==> src/rtl/othello_pkg.sv <==
// Shared definitions for the Othello controller and datapath: board geometry,
// cell codes and the controller state encoding.
package othello_pkg;

    localparam int BOARD_DIM   = 10;
    localparam int BOARD_CELLS = BOARD_DIM * BOARD_DIM;

    localparam logic [3:0] LAST_RC   = 4'(BOARD_DIM - 1);
    localparam logic [6:0] LAST_CELL = 7'(BOARD_CELLS - 1);
    localparam logic [3:0] MID_LO    = 4'd4;
    localparam logic [3:0] MID_HI    = 4'd5;

    localparam logic [1:0] CELL_EMPTY = 2'b00;
    localparam logic [1:0] CELL_BLACK = 2'b01;
    localparam logic [1:0] CELL_WHITE = 2'b10;
    localparam logic [1:0] CELL_WALL  = 2'b11;

    typedef enum logic [1:0] {
        ST_INIT    = 2'd0,
        ST_WAIT_GO = 2'd1,
        ST_RUN     = 2'd2,
        ST_END     = 2'd3
    } state_t;

endpackage

==> src/rtl/othello_control_board_init_gen.sv <==
// Maps a padded-board row/col to the cell code loaded at power-up:
// wall border, four centre stones, everything else empty.
module board_init_gen
    import othello_pkg::*;
(
    input  logic [3:0] row_i,
    input  logic [3:0] col_i,
    output logic [1:0] data_o
);

    logic onBorder;
    logic whiteStart;
    logic blackStart;

    assign onBorder   = (row_i == 4'd0) || (row_i == LAST_RC) ||
                        (col_i == 4'd0) || (col_i == LAST_RC);
    assign whiteStart = ((row_i == MID_LO) && (col_i == MID_LO)) ||
                        ((row_i == MID_HI) && (col_i == MID_HI));
    assign blackStart = ((row_i == MID_LO) && (col_i == MID_HI)) ||
                        ((row_i == MID_HI) && (col_i == MID_LO));

    always_comb begin
        data_o = CELL_EMPTY;
        if (onBorder) begin
            data_o = CELL_WALL;
        end else if (whiteStart) begin
            data_o = CELL_WHITE;
        end else if (blackStart) begin
            data_o = CELL_BLACK;
        end
    end

endmodule

==> src/rtl/othello_control.sv <==
// Othello game controller: loads the padded board after reset, then hands
// player moves to the datapath and tracks whose turn it is.
module othello_control
    import othello_pkg::*;
#(
    parameter int TIMEOUT = 200
) (
    input  logic       clock,
    input  logic       reset,
    input  logic       go,
    input  logic [5:0] switches,
    input  logic       ack,
    input  logic       game_end,
    output logic [5:0] addr,
    output logic       enable,
    output logic       player,
    output logic [6:0] init_addr,
    output logic [1:0] init_data,
    output logic       init_wren,
    output logic       init_busy,
    output logic       rejected,
    output logic       over
);

    localparam logic [7:0] TIMER_LAST = 8'(TIMEOUT - 1);

    state_t     state_q;
    logic [6:0] idx_q;
    logic [3:0] row_q;
    logic [3:0] col_q;
    logic [7:0] timer_q;
    logic       goPrev_q;
    logic [5:0] addr_q;
    logic       enable_q;
    logic       player_q;
    logic       rejected_q;
    logic       over_q;
    logic       goRise;

    assign goRise = go && !goPrev_q;

    board_init_gen u_initGen (
        .row_i  (row_q),
        .col_i  (col_q),
        .data_o (init_data)
    );

    // game_end takes priority over ack and timeout; ack beats a same-cycle timeout
    always_ff @(posedge clock) begin
        if (reset) begin
            state_q    <= ST_INIT;
            idx_q      <= 7'd0;
            row_q      <= 4'd0;
            col_q      <= 4'd0;
            timer_q    <= 8'd0;
            goPrev_q   <= 1'b0;
            addr_q     <= 6'd0;
            enable_q   <= 1'b0;
            player_q   <= 1'b0;
            rejected_q <= 1'b0;
            over_q     <= 1'b0;
        end else begin
            goPrev_q   <= go;
            rejected_q <= 1'b0;
            case (state_q)
                ST_INIT: begin
                    if (idx_q == LAST_CELL) begin
                        idx_q   <= 7'd0;
                        row_q   <= 4'd0;
                        col_q   <= 4'd0;
                        state_q <= ST_WAIT_GO;
                    end else begin
                        idx_q <= idx_q + 7'd1;
                        if (col_q == LAST_RC) begin
                            col_q <= 4'd0;
                            row_q <= row_q + 4'd1;
                        end else begin
                            col_q <= col_q + 4'd1;
                        end
                    end
                end
                ST_WAIT_GO: begin
                    if (game_end) begin
                        over_q  <= 1'b1;
                        state_q <= ST_END;
                    end else if (goRise) begin
                        addr_q   <= switches;
                        enable_q <= 1'b1;
                        timer_q  <= 8'd0;
                        state_q  <= ST_RUN;
                    end
                end
                ST_RUN: begin
                    if (game_end) begin
                        enable_q <= 1'b0;
                        over_q   <= 1'b1;
                        state_q  <= ST_END;
                    end else if (ack) begin
                        enable_q <= 1'b0;
                        player_q <= ~player_q;
                        state_q  <= ST_WAIT_GO;
                    end else if (timer_q == TIMER_LAST) begin
                        enable_q   <= 1'b0;
                        rejected_q <= 1'b1;
                        state_q    <= ST_WAIT_GO;
                    end else begin
                        timer_q <= timer_q + 8'd1;
                    end
                end
                ST_END: begin
                    enable_q <= 1'b0;
                    over_q   <= 1'b1;
                end
                default: begin
                    state_q <= ST_INIT;
                end
            endcase
        end
    end

    assign addr      = addr_q;
    assign enable    = enable_q;
    assign player    = player_q;
    assign rejected  = rejected_q;
    assign over      = over_q;
    assign init_addr = idx_q;
    assign init_wren = (state_q == ST_INIT);
    assign init_busy = (state_q == ST_INIT);

endmodule

==> config.mk <==
export PLATFORM = ihp-sg13g2
export DESIGN_NAME = othello_control
export DESIGN_NICKNAME = d
export VERILOG_FILES = /design/src/rtl/othello_pkg.sv /design/src/rtl/othello_control_board_init_gen.sv /design/src/rtl/othello_control.sv
export SDC_FILE = /design/constraint.sdc
export NUM_CORES = 1
export LEC_CHECK = 0
export BUFFER_PORTS_ARGS = -buffer_cell sg13g2_buf_2
export CORE_ASPECT_RATIO = 1.5
export CORE_MARGIN = 24
export CORE_UTILIZATION = 55
export CTS_BUF_LIST = sg13g2_buf_8
export CTS_CLUSTER_DIAMETER = 120
export CTS_CLUSTER_SIZE = 4
export DETAILED_ROUTE_END_ITERATION = 10
export PLACE_DENSITY = 0.76
export SLEW_MARGIN = 10
export SYNTH_ARGS = -nofsm -noshare
export SYNTH_HDL_FRONTEND = slang
export SYNTH_SLANG_ARGS = --single-unit
==> constraint.sdc <==
create_clock -name clock -period 1.2 [get_ports clock]
set_input_delay 0.36 -clock clock [delete_from_list [all_inputs] [get_ports clock]]
set_output_delay 0.36 -clock clock [all_outputs]
set_load 0.05 [all_outputs]
; ---- Word level (Yosys, flattened, before mapping)
; Cells that the tools add are included.
[word_totals]
inputBits = 11
regBits = 36
elab_cells = 96
output_inout_bits = 21
[classes]
muxes = 30
bitwise_logic = 3
n_addsub = 4
n_eq_ne = 20
reduce_logical = 28
[op_table]
columns = operator, n
row1 = $mux W8, 5
row2 = $eq A4 B3 Y1 const B, 4
row3 = $mux W2, 8
row4 = $mux W4, 4
row5 = $pmux W8 S2, 1
row6 = $ne A2 B2 Y1 const B, 5
row7 = $add A4 B1 Y4 const B, 2
row8 = $add A8 B1 Y8 const B, 1
row9 = $eq A4 B4 Y1 const B, 2
row10 = $eq A8 B8 Y1 const B, 1
row11 = $logic_not A4 Y1, 2
row12 = $mux W1, 8
row13 = $reduce_and A4 Y1, 2
row14 = $add A7 B1 Y7 const B, 1
row15 = $eq A7 B7 Y1 const B, 1
row16 = $mux W7, 1
row17 = $pmux W2 S3, 1
row18 = $reduce_and A3 Y1, 2
row19 = $reduce_and A6 Y1, 1
row20 = $reduce_bool A2 Y1, 3
row21 = $reduce_bool A3 Y1, 2
row22 = $logic_and A1 B1 Y1, 5
row23 = $logic_or A1 B1 Y1, 5
row24 = $eq A2 B2 Y1 const B, 2
row25 = other kinds (12), 16

; ---- Depth between registers and ports, before layout
; Gate-level depths: netlist (run 1).
[depth]
ltp_word = 6
mapped_depth = 6
ltp_nobuf = 5

; ---- By module
; Synthesis (run 1) repeated with hierarchy kept, for this count alone.
[hier_totals]
hier_cells = 207
area_unflattened_um2 = 3401.9
[by_module_without_submodules]
columns = mod, instances, area_each_um2, seq_area_each_um2, cells_per_inst
row1 = othello_control, 1, 3260.4, 1763.6, 194
row2 = board_init_gen, 1, 141.5, 0.0, 13

; ---- Least setup slack after synthesis (run 1)
; No wires, ideal clock.
[synth_timing]
path_kind = flip-flop to output port
startpoint = register row_q[2]
endpoint = output init_data[0]
path_slack_ns = -0.095
arrival_ns = 0.935
required_ns = 0.840
stages_incl_launch_ff = 5
n_path_buf = 0
cell_sequence = dfrbpq_1 > inv_1 > nor4_1 > nand3b_1 > o21ai_1
[synth_between]
elab_chain_cells = 6
elab_cells_between_ends = 16
cone_classes = eq/ne: 3 / mux: 3 / reduce/logical: 10
[synth_rtl]
columns = element, line_no
row1 = "start, declared", othello_control.sv:29  ; logic [3:0] row_q;
row2 = "start signal, assigned", othello_control.sv:76  ; row_q <= row_q + 4'd1;
row3 = $eq A4 B3 Y1 (on tied branches), -
row4 = $logic_and A1 B1 Y1 (on tied branches), "othello_control_board_init_gen.sv:19, othello_control_board_init_gen.sv:20"
row5 = $logic_or A1 B1 Y1, othello_control_board_init_gen.sv:19  ; assign blackStart = ((row_i == MID_LO) && (col_i == MID_HI)) ||
row6 = $mux W1, othello_control_board_init_gen.sv:28  ; end else if (blackStart) begin
row7 = $mux W2, othello_control_board_init_gen.sv:26  ; end else if (whiteStart) begin
row8 = $mux W2 (*), othello_control_board_init_gen.sv:24  ; if (onBorder) begin
row9 = "end, declared", othello_control.sv:18  ; output logic [1:0] init_data,
; Every way passes the cells marked *; elsewhere a longest branch is shown, timed or not.

; ---- Final worst setup path (run 1)
[layout_timing]
startpoint = register col_q[1]
endpoint = output init_data[1]
[layout_between]
elab_chain_cells = 5
elab_cells_between_ends = 11
cone_classes = eq/ne: 3 / mux: 2 / reduce/logical: 6
[layout_rtl]
columns = element, line_no
row1 = "start, declared", othello_control.sv:30  ; logic [3:0] col_q;
row2 = "start signal, assigned", othello_control.sv:78  ; col_q <= col_q + 4'd1;
row3 = $eq A4 B3 Y1 (on tied branches), "othello_control_board_init_gen.sv:17, othello_control_board_init_gen.sv:18"
row4 = $logic_and A1 B1 Y1 (on tied branches), "othello_control_board_init_gen.sv:17, othello_control_board_init_gen.sv:18"
row5 = $logic_or A1 B1 Y1, othello_control_board_init_gen.sv:17  ; assign whiteStart = ((row_i == MID_LO) && (col_i == MID_LO)) ||
row6 = $mux W2, othello_control_board_init_gen.sv:26
row7 = $mux W2 (*), othello_control_board_init_gen.sv:24
; Marked as above.

==> results.cfg, run 1 <==
[status]
status = complete, but fails checks
violations = setup timing

[worst_setup_path]
cpPeakStageDelay_ns = 0.18
path_cells = nor4_2, nand3b_1, o21ai_1, buf_4
worstPathArrival_ns = 0.90
crit_path_end_kind = output pin
path_max_fanout = 2
cp_slowest_cell = dfrbpq_2
cp_data_required_time_ns = 0.84
crit_type = reg -> out
cp-start-kind = flip-flop

[sta]
setup_violations = 2
tightest_slew_ns = 0.2224
period_minus_slack_ns = 1.259
rsz0062_at_grt = yes
finalHoldViolCount = 0
whs_ns = 0.3022
final_max_slew_viol_count = 0
timing.final.crit_share = 1.049
slew_headroom = 0.9113
fin_ws_ns = -0.05895
fmax_ghz = 0.7943
fanout_violations = 0
skew_ns = 0.001638

[route]
drtAntennaViolNets = 0
wirelength_um = 7395
wl_per_cell_um = 21.07
drc_errors = 0
num_vias = 1971
via_per_inst = 5.615
drt_iter0_markers = 121
firstDrtPassIters = 4

[synth]
syn_area_um2 = 3778
synthCells = 246
syn_avg_cell_area_um2 = 15.36
synth_top_cells_by_count = dfrbpq_1 (36), a21oi_1 (23), nor2_1 (22)
ys_types = 34
yosysTopAreaCellShare = 0.4669
ys_ff_latch = 36
synth_ff_type = dfrbpq_1
netlist_top_cells_area = dfrbpq_1 (47%), a21oi_1 (5.5%), nor2_1 (4.2%), nand2b_1 (4.1%), nand2_1 (3.8%)
synth_most_common_cell = dfrbpq_1
ys_seq_area_frac = 0.4669
yosys_warnings = 1
yosysTopAreaCell = dfrbpq_1

[clock_network]
clk_latency_ns = 0.17
tritoncts = done
clkSinkCount = 36
cts.path.max_buffers = 2
cts_root_buf = buf_8
cts_buffers = 9
hold_buffers = 0
clk_pin_slew_ns = 0.03
htreeDepth = 3

[grt]
grt_pass1_vias = 1956
antenna_found_initial = 0
gr-total-overflow = 0
grt_pass1_wl_um = 12070
grt_usage = 0.06162
grt_max_degree = 9

[die]
ios = 32
well_tap_count = 0
die_x_um = 115.7
die_h_um = 149.5
initial_core_util = 0.5720
die_area_um2 = 17290
placementRows = 26
core_area_um2 = 6604

[place]
dp_hpwl_um = 5770
portBuffers = 31
gp_congestion = 0.4913
post-place-ws_ns = 0.05314

[final_layout]
syn2layout_area_growth_pct = 26.42
drive_gt1_frac = 0.1624
antenna_cells = 0
final_nets = 357

[flow_run]
maxCapViolCount = 0

[power]
peakVddDrop_mv = 8.675
p_per_area_nw_per_um2 = 572.6
p_leak_nw = 132.4

[min_path]
hold_path.class = reg -> reg
kinds of logic after synthesis:
logic type,Yosys count,share of synthesized area
other cells,1,0.001921
mux,1,0.004803
simple gates,123,0.3045
xor+xnor,13,0.04995
buf+inv,24,0.04131
compound gates,48,0.1306
flops,36,0.4669
sequential cells by signal, summed over array words and instances, names as in the netlist:
| name | count |
|---|---|
| player | 1 |
| timer_q | 8 |
| rejected | 1 |
| enable | 1 |
| addr | 6 |
| over | 1 |
| goPrev_q | 1 |
| col_q | 4 |
| state_q | 2 |
| row_q | 4 |
| init_addr | 7 |
metrics by stage:
step / power [mW] / setup TNS, ns / cell area, µm² / util / std cells
global placement: 1.828 / 0 / 4453 / 0.6742 / 329
floorplan: 1.777 / -0.06598 / 4050 / - / 281
CTS: 2.750 / -0.1472 / 4750 / 0.7192 / 348
finish: 2.735 / -0.1103 / 4776 / 0.7231 / 351
global route: 2.822 / -0.2635 / 4776 / 0.7231 / 351
detailed placement: 1.832 / 0 / 4453 / 0.6742 / 329
where the power goes:
part	internal, mW	switching [mW]
logic	0.0582	0.103
registers	1.65	0.0125
clock network	0.568	0.341
metal layers:
metal	wire length, µm	GRT usage	up-vias
Metal2	4218	0.1849	838
Metal5	0	0	-
Metal1	-	-	1063
Metal4	492	0.002494	0
Metal3	2685	0.07527	70
path summary, 6_finish.rpt:
path | slack [ns] | endpoint | cells past startpoint | start
setup reg to reg | 0.09 | timer_q[6]$_SDFFE_PP0P_ | 4 | timer_q[1]$_SDFFE_PP0P_
setup / recovery | -0.06 | init_data[1] | 4 | col_q[1]$_SDFFE_PP0P_
hold reg to reg | 0.30 | addr[4]$_SDFFE_PP0P_ | 2 | addr[4]$_SDFFE_PP0P_
hold / removal | 0.30 | addr[4]$_SDFFE_PP0P_ | 2 | addr[4]$_SDFFE_PP0P_
cells in the final DEF (no fill, tap or decap), drive strengths merged:
cell type and n:
a21o 3, and3 1, a22oi 4, inv 21, nand3b 3, or3 3, or2 8, nand4 11
mux2 1, or4 2, xor2 4, nand3 8, nand2b 17, o21ai 11, nor3 10, a21oi 23
and4 2, tiehi 36, nor2 24, nor4 7, nand2 20, dfrbpq 36, nor2b 4, xnor2 9
buf 73, a221oi 7, and2 3
critical path: cells and delay by family, from the launching register on:
family / cells / cell delay, ns
DFF: 1 / 0.18
and+or+nand+nor: 2 / 0.28
AOI/OAI and AO/OA: 1 / 0.12
buffers and inverters: 1 / 0.15
what timing repair did:
item | 4_1_cts | 5_1_grt
hold endpoints to repair | 0 | 0
gates resized for setup | 6 | 1
setup buffers | 3 | 3
endpoints found under the setup margin | 4 | 5
pin swaps | 2 | 3
layout make-up:
class                      count  area, µm²
clock inverter                 7      38.10
fill                         332       1829
tie                           36      261.3
inverter                      14      83.46
multi-input combinational    185       1862
sequential                    36       1773
timing repair buffer          64      546.1
clock buffer                   9      212.3
Note: power is estimated with default switching activity, not from simulation.
==> run 2, diff against run 1 <==
clock period = 1.43 ns   (was 1.2 ns; I/O delays follow)
==> run 2 against run 1 <==
Compared with the run above: the run now ends clean; clock power fell by 18%; cell count decreased by 5.7%; routed wire length down 4.8%; combinational power shrank 24%; non-clock buffer count is 17 lower; sequential power shrank 16%; register-to-register slack better by 0.13 ns; die area unchanged; critical endpoint unchanged; worst hold slack gained 0.0021 ns; global-route usage shrank 0.077 points; sequential cell count unchanged.
==> results.cfg, run 2 (synthesis gave the netlist of run 1 again) <==
[status]
status = finished, final reports clean

[power]
p_per_area_nw_per_um2 = 492.4
p_leak_nw = 143.2
pwr-share-clk = 0.329
swShare = 0.1640
power.share.combinational = 0.054
pwr-share-seq = 0.617
internal-power_mw = 1.901
peakVddDrop_mv = 4.648
p_switching_mw = 0.3729

[worst_setup_path]
cp-start-kind = flip-flop
cp_data_required_time_ns = 1.00
path_max_fanout = 5
crit_path_end_kind = output pin
reg2reg_setup_slack_ns = 0.22
crit_type = reg -> out
worstPathArrival_ns = 0.97

[clock_network]
cts_root_buf = buf_8
clk_pin_slew_ns = 0.03
cts.path.max_buffers = 2
tritoncts = done
htreeDepth = 3
clk_latency_ns = 0.17
clkSinkCount = 36
cts_buffers = 9
hold_buffers = 0

[grt]
gr-total-overflow = 0
grt_pass1_wl_um = 11760
grt_max_degree = 9
grt_usage = 0.06086
grt_pass1_vias = 1943
antenna_found_initial = 0

[sta]
setup_violations = 0
fmax_ghz = 0.7170
finalHoldViolCount = 0
fanout_violations = 0
slew_headroom = 0.8980
tightest_slew_ns = 0.2558
period_minus_slack_ns = 1.395
timing.final.crit_share = 0.9753
skew_ns = 0.003782
rsz0062_at_grt = yes
final_max_slew_viol_count = 0

[route]
num_vias = 1926
firstDrtPassIters = 4
drc_errors = 0
drtAntennaViolNets = 0
wirelength_um = 7040
via_per_inst = 5.819
wl_per_cell_um = 21.27
drt_iter0_markers = 280

[final_layout]
final_nets = 340
finalNonFillerCells = 331
regMostFlops = timer_q
largest_reg_flops = 8
antenna_cells = 0
final_common_cell = tiehi
drive_gt1_frac = 0.1601
final_area_um2 = 4618
syn2layout_area_growth_pct = 22.24
final_cell_mix = tiehi (36), dfrbpq_1 (33), buf_2 (29), a21oi_1 (23), nor2_1 (22)

[place]
placed_area_um2 = 4336
dp.cells = 316
portBuffers = 31
dp_hpwl_um = 5409
gp_congestion = 0.4981

[die]
die_h_um = 149.5
die_x_um = 115.7
core_area_um2 = 6604
initial_core_util = 0.5720
placementRows = 26
die_area_um2 = 17290
ios = 32
well_tap_count = 0

[min_path]
hold_path.class = reg -> reg

[flow_run]
maxCapViolCount = 0
run 2: cell count changes in the layout (fill, tap and decap cells not counted):
cell,previous run,this run
inv_1,19,16
buf_4,4,2
dfrbpq_2,5,3
buf_1,31,16
dfrbpq_1,31,33
run 2: per-layer routing:
| metal | wire (µm) | track usage |
|---|---|---|
| Metal2 | 4046 | 0.1741 |
| Metal3 | 2541 | 0.07669 |
| Metal4 | 451 | 0.007761 |
| Metal5 | 0 | 0 |
run 2: metrics by stage:
stage / hold slack [ns] / worst slack (ns) / total power [mW] / TNS (ns) / utilization
3_3_place_gp: 0.2921 / 0.1842 / 1.525 / 0 / 0.6566
5_1_grt: 0.3211 / -0.03311 / 2.356 / -0.05484 / 0.6992
4_1_cts: 0.3077 / 0.01480 / 2.285 / 0 / 0.6948
3_5_place_dp: 0.2970 / 0.1551 / 1.527 / 0 / 0.6566
6_report: 0.3043 / 0.03527 / 2.274 / 0 / 0.6992
2_1_floorplan: 0.2807 / 0.06596 / 1.489 / 0 / -
run 2: cell type report:
cell class,count,area (µm²)
tie cells,36,261.3
fillers,335,1987
repair buffers,47,408.2
flip-flops and latches,36,1769
clock buffers,9,212.3
clock inverters,4,21.77
multi-input cells,185,1862
inverters,14,83.46
run 2: worst max-delay path, stage by stage (launching register included):
cell and delay (ns):
dfrbpq_2 0.21, inv_4 0.04, nor4_2 0.11, nand3b_1 0.15
o21ai_1 0.13, buf_4 0.16
run 2: timing repair:
action                     4_1_cts  5_1_grt
pin swaps                        2        1
setup buffers                    0        2
setup endpoints to repair        2        2
resized for setup                3        5
run 2: path summary, 6_finish.rpt:
check	startpoint	endpoint	cells after the start
worst max-delay path	row_q[2]$_SDFFE_PP0P_	init_data[1]	5
worst min-delay path	addr[0]$_SDFFE_PP0P_	addr[0]$_SDFFE_PP0P_	2
worst max register to register	timer_q[0]$_SDFFE_PP0P_	timer_q[5]$_SDFFE_PP0P_	4
worst min register to register	addr[0]$_SDFFE_PP0P_	addr[0]$_SDFFE_PP0P_	2
run 2: power groups by stage:
stage | Sequential (mW) | Clock (mW) | Combinational (mW)
after floorplan | 1.42 | 0 | 0.0704
after global placement | 1.41 | 0 | 0.114
after detailed placement | 1.41 | 0 | 0.116
after CTS | 1.40 | 0.767 | 0.118
after global routing | 1.40 | 0.816 | 0.136
final | 1.40 | 0.749 | 0.122
==> run 3, diff against run 2 <==
BUFFER_PORTS_ARGS = -buffer_cell sg13g2_buf_1   (was -buffer_cell sg13g2_buf_2)
CORE_MARGIN = 25   (was 24)
==> run 3 against run 2 <==
Compared with the run above: combinational power is 3% higher; sequential cell count is the same; clock skew shrank 0.0019 ns; routed wire length increased by 2.6%; sequential share of layout area down 0.16 points; highest routed layer unchanged.
==> results.cfg, run 3 (synthesis gave the netlist of run 1 again) <==
[worst_setup_path]
reg2reg_to = init_addr[5]$_SDFFE_PP0P_
path_max_fanout = 4
reg2reg_from = state_q[0]$_SDFFE_PP0P_
path_cells = inv_2, nor4_2, nand3b_1, o21ai_1, buf_8
reg2reg_depth = 6
reg2reg_setup_slack_ns = 0.15
cp-start-kind = flip-flop
cp_slowest_cell = dfrbpq_2
crit_type = reg -> out
cp_data_required_time_ns = 1.00
crit_path_end_kind = output pin
cpPeakStageDelay_ns = 0.19
worstPathArrival_ns = 0.95

[sta]
timing.final.crit_share = 0.9640
finalHoldViolCount = 0
fanout_violations = 0
final_max_slew_viol_count = 0
fmax_ghz = 0.7254
skew_ns = 0.001906
period_minus_slack_ns = 1.378
tightest_slew_ns = 0.2389
slew_headroom = 0.9047
setup_violations = 0

[clock_network]
hold_buffers = 0
clk_pin_slew_ns = 0.03
clkSinkCount = 36
htreeDepth = 3
cts_root_buf = buf_8
clk_latency_ns = 0.17
tritoncts = done
cts.path.max_buffers = 2
cts_buffers = 9

[grt]
grt_max_degree = 9
grt_pass1_wl_um = 11670
grt_usage = 0.05929
grt_pass1_vias = 1861
antenna_found_initial = 0
gr-total-overflow = 0

[die]
die_area_um2 = 17830
initial_core_util = 0.5720
placementRows = 26
die_x_um = 117.7
core_area_um2 = 6604
well_tap_count = 0
ios = 32
die_h_um = 151.5

[route]
drtAntennaViolNets = 0
wl_metal2_um = 4374
firstDrtPassIters = 4
routed-wl-metal3_um = 2497
num_vias = 1924
drt_iter0_markers = 180
metal4WireLength_um = 349
wl_per_cell_um = 21.43
via_per_inst = 5.709
drc_errors = 0
wirelength_um = 7221

[place]
dp.cells = 320
portBuffers = 31
dp_hpwl_um = 5432
gp_congestion = 0.4998
placed_area_um2 = 4344

[final_layout]
largest_reg_flops = 8
postLayoutCoreUtil = 0.7014
regMostFlops = timer_q
final_cell_mix = buf_1 (49), tiehi (36), dfrbpq_1 (34), a21oi_1 (23), nor2_1 (22)
antenna_cells = 0
drive_gt1_frac = 0.07715
final_area_um2 = 4632
finalNonFillerCells = 337
syn2layout_area_growth_pct = 22.62
final_common_cell = buf_1
final_nets = 346

[min_path]
hold_path.class = reg -> reg
min_from = addr[1]$_SDFFE_PP0P_
hold-path-endpoint = addr[1]$_SDFFE_PP0P_
holdPathStages = 2

[flow_run]
maxCapViolCount = 0

[status]
status = finished, final reports clean

[power]
p_leak_nw = 138.0
peakVddDrop_mv = 7.353
p_per_area_nw_per_um2 = 490.3
power.total_mw = 2.271
-- run 3: critical path, delay by kind of cell, from the launching register on --
family                 cells  cell delay (ns)
and+or+nand+nor            2             0.25
AOI/OAI and AO/OA          1             0.16
DFF                        1             0.19
buffers and inverters      2             0.18
-- run 3: metal layers --
layer | vias up | track usage | share of wire
Metal1 | 1036 | - | -
Metal2 | 835 | 0.1745 | 0.61
Metal3 | 53 | 0.07014 | 0.35
Metal4 | 0 | 0.005148 | 0.048
Metal5 | - | 0 | 0
-- run 3: through the flow --
stage	hold WS (ns)	setup slack [ns]	setup TNS [ns]
finish	0.3032	0.05153	0
global route	0.3165	-0.002641	-0.002641
CTS	0.3057	0.004037	0
detailed placement	0.2971	0.08862	0
global placement	0.2895	0.1165	0
floorplan	0.2807	0.06596	0
-- run 3: power by group --
| group | internal, mW | switching (mW) | total [mW] |
|---|---|---|---|
| clock network | 0.469 | 0.277 | 0.746 |
| registers | 1.39 | 0.0128 | 1.40 |
| logic | 0.0444 | 0.0819 | 0.126 |
-- run 3: repair_timing --
action	CTS	global route
setup endpoints to repair	2	4
gates resized for setup	4	3
pin swaps	2	2
setup buffers	0	4
hold endpoints to repair	0	0
-- run 3: how the worst max path moves through the flow --
stage	from	end	slack [ns]	cells past startpoint
after floorplan	row_q[2]$_SDFFE_PP0P_	init_data[0]	0.07	4
after global placement	row_q[2]$_SDFFE_PP0P_	init_data[0]	0.12	5
after detailed placement	row_q[2]$_SDFFE_PP0P_	init_data[0]	0.09	5
after CTS	row_q[2]$_SDFFE_PP0P_	init_data[1]	0.004	5
after global routing	row_q[2]$_SDFFE_PP0P_	init_data[1]	-0.003	5
final	row_q[2]$_SDFFE_PP0P_	init_data[1]	0.05	5
-- run 3: area by class of cell --
| type | count | area [µm²] |
|---|---|---|
| flip-flops and latches | 36 | 1767 |
| fillers | 350 | 1972 |
| multi-input cells | 185 | 1863 |
| clock inverters | 4 | 21.77 |
| clock buffers | 9 | 212.3 |
| inverters | 14 | 79.83 |
| repair buffers | 53 | 426.4 |
| tie cells | 36 | 261.3 |
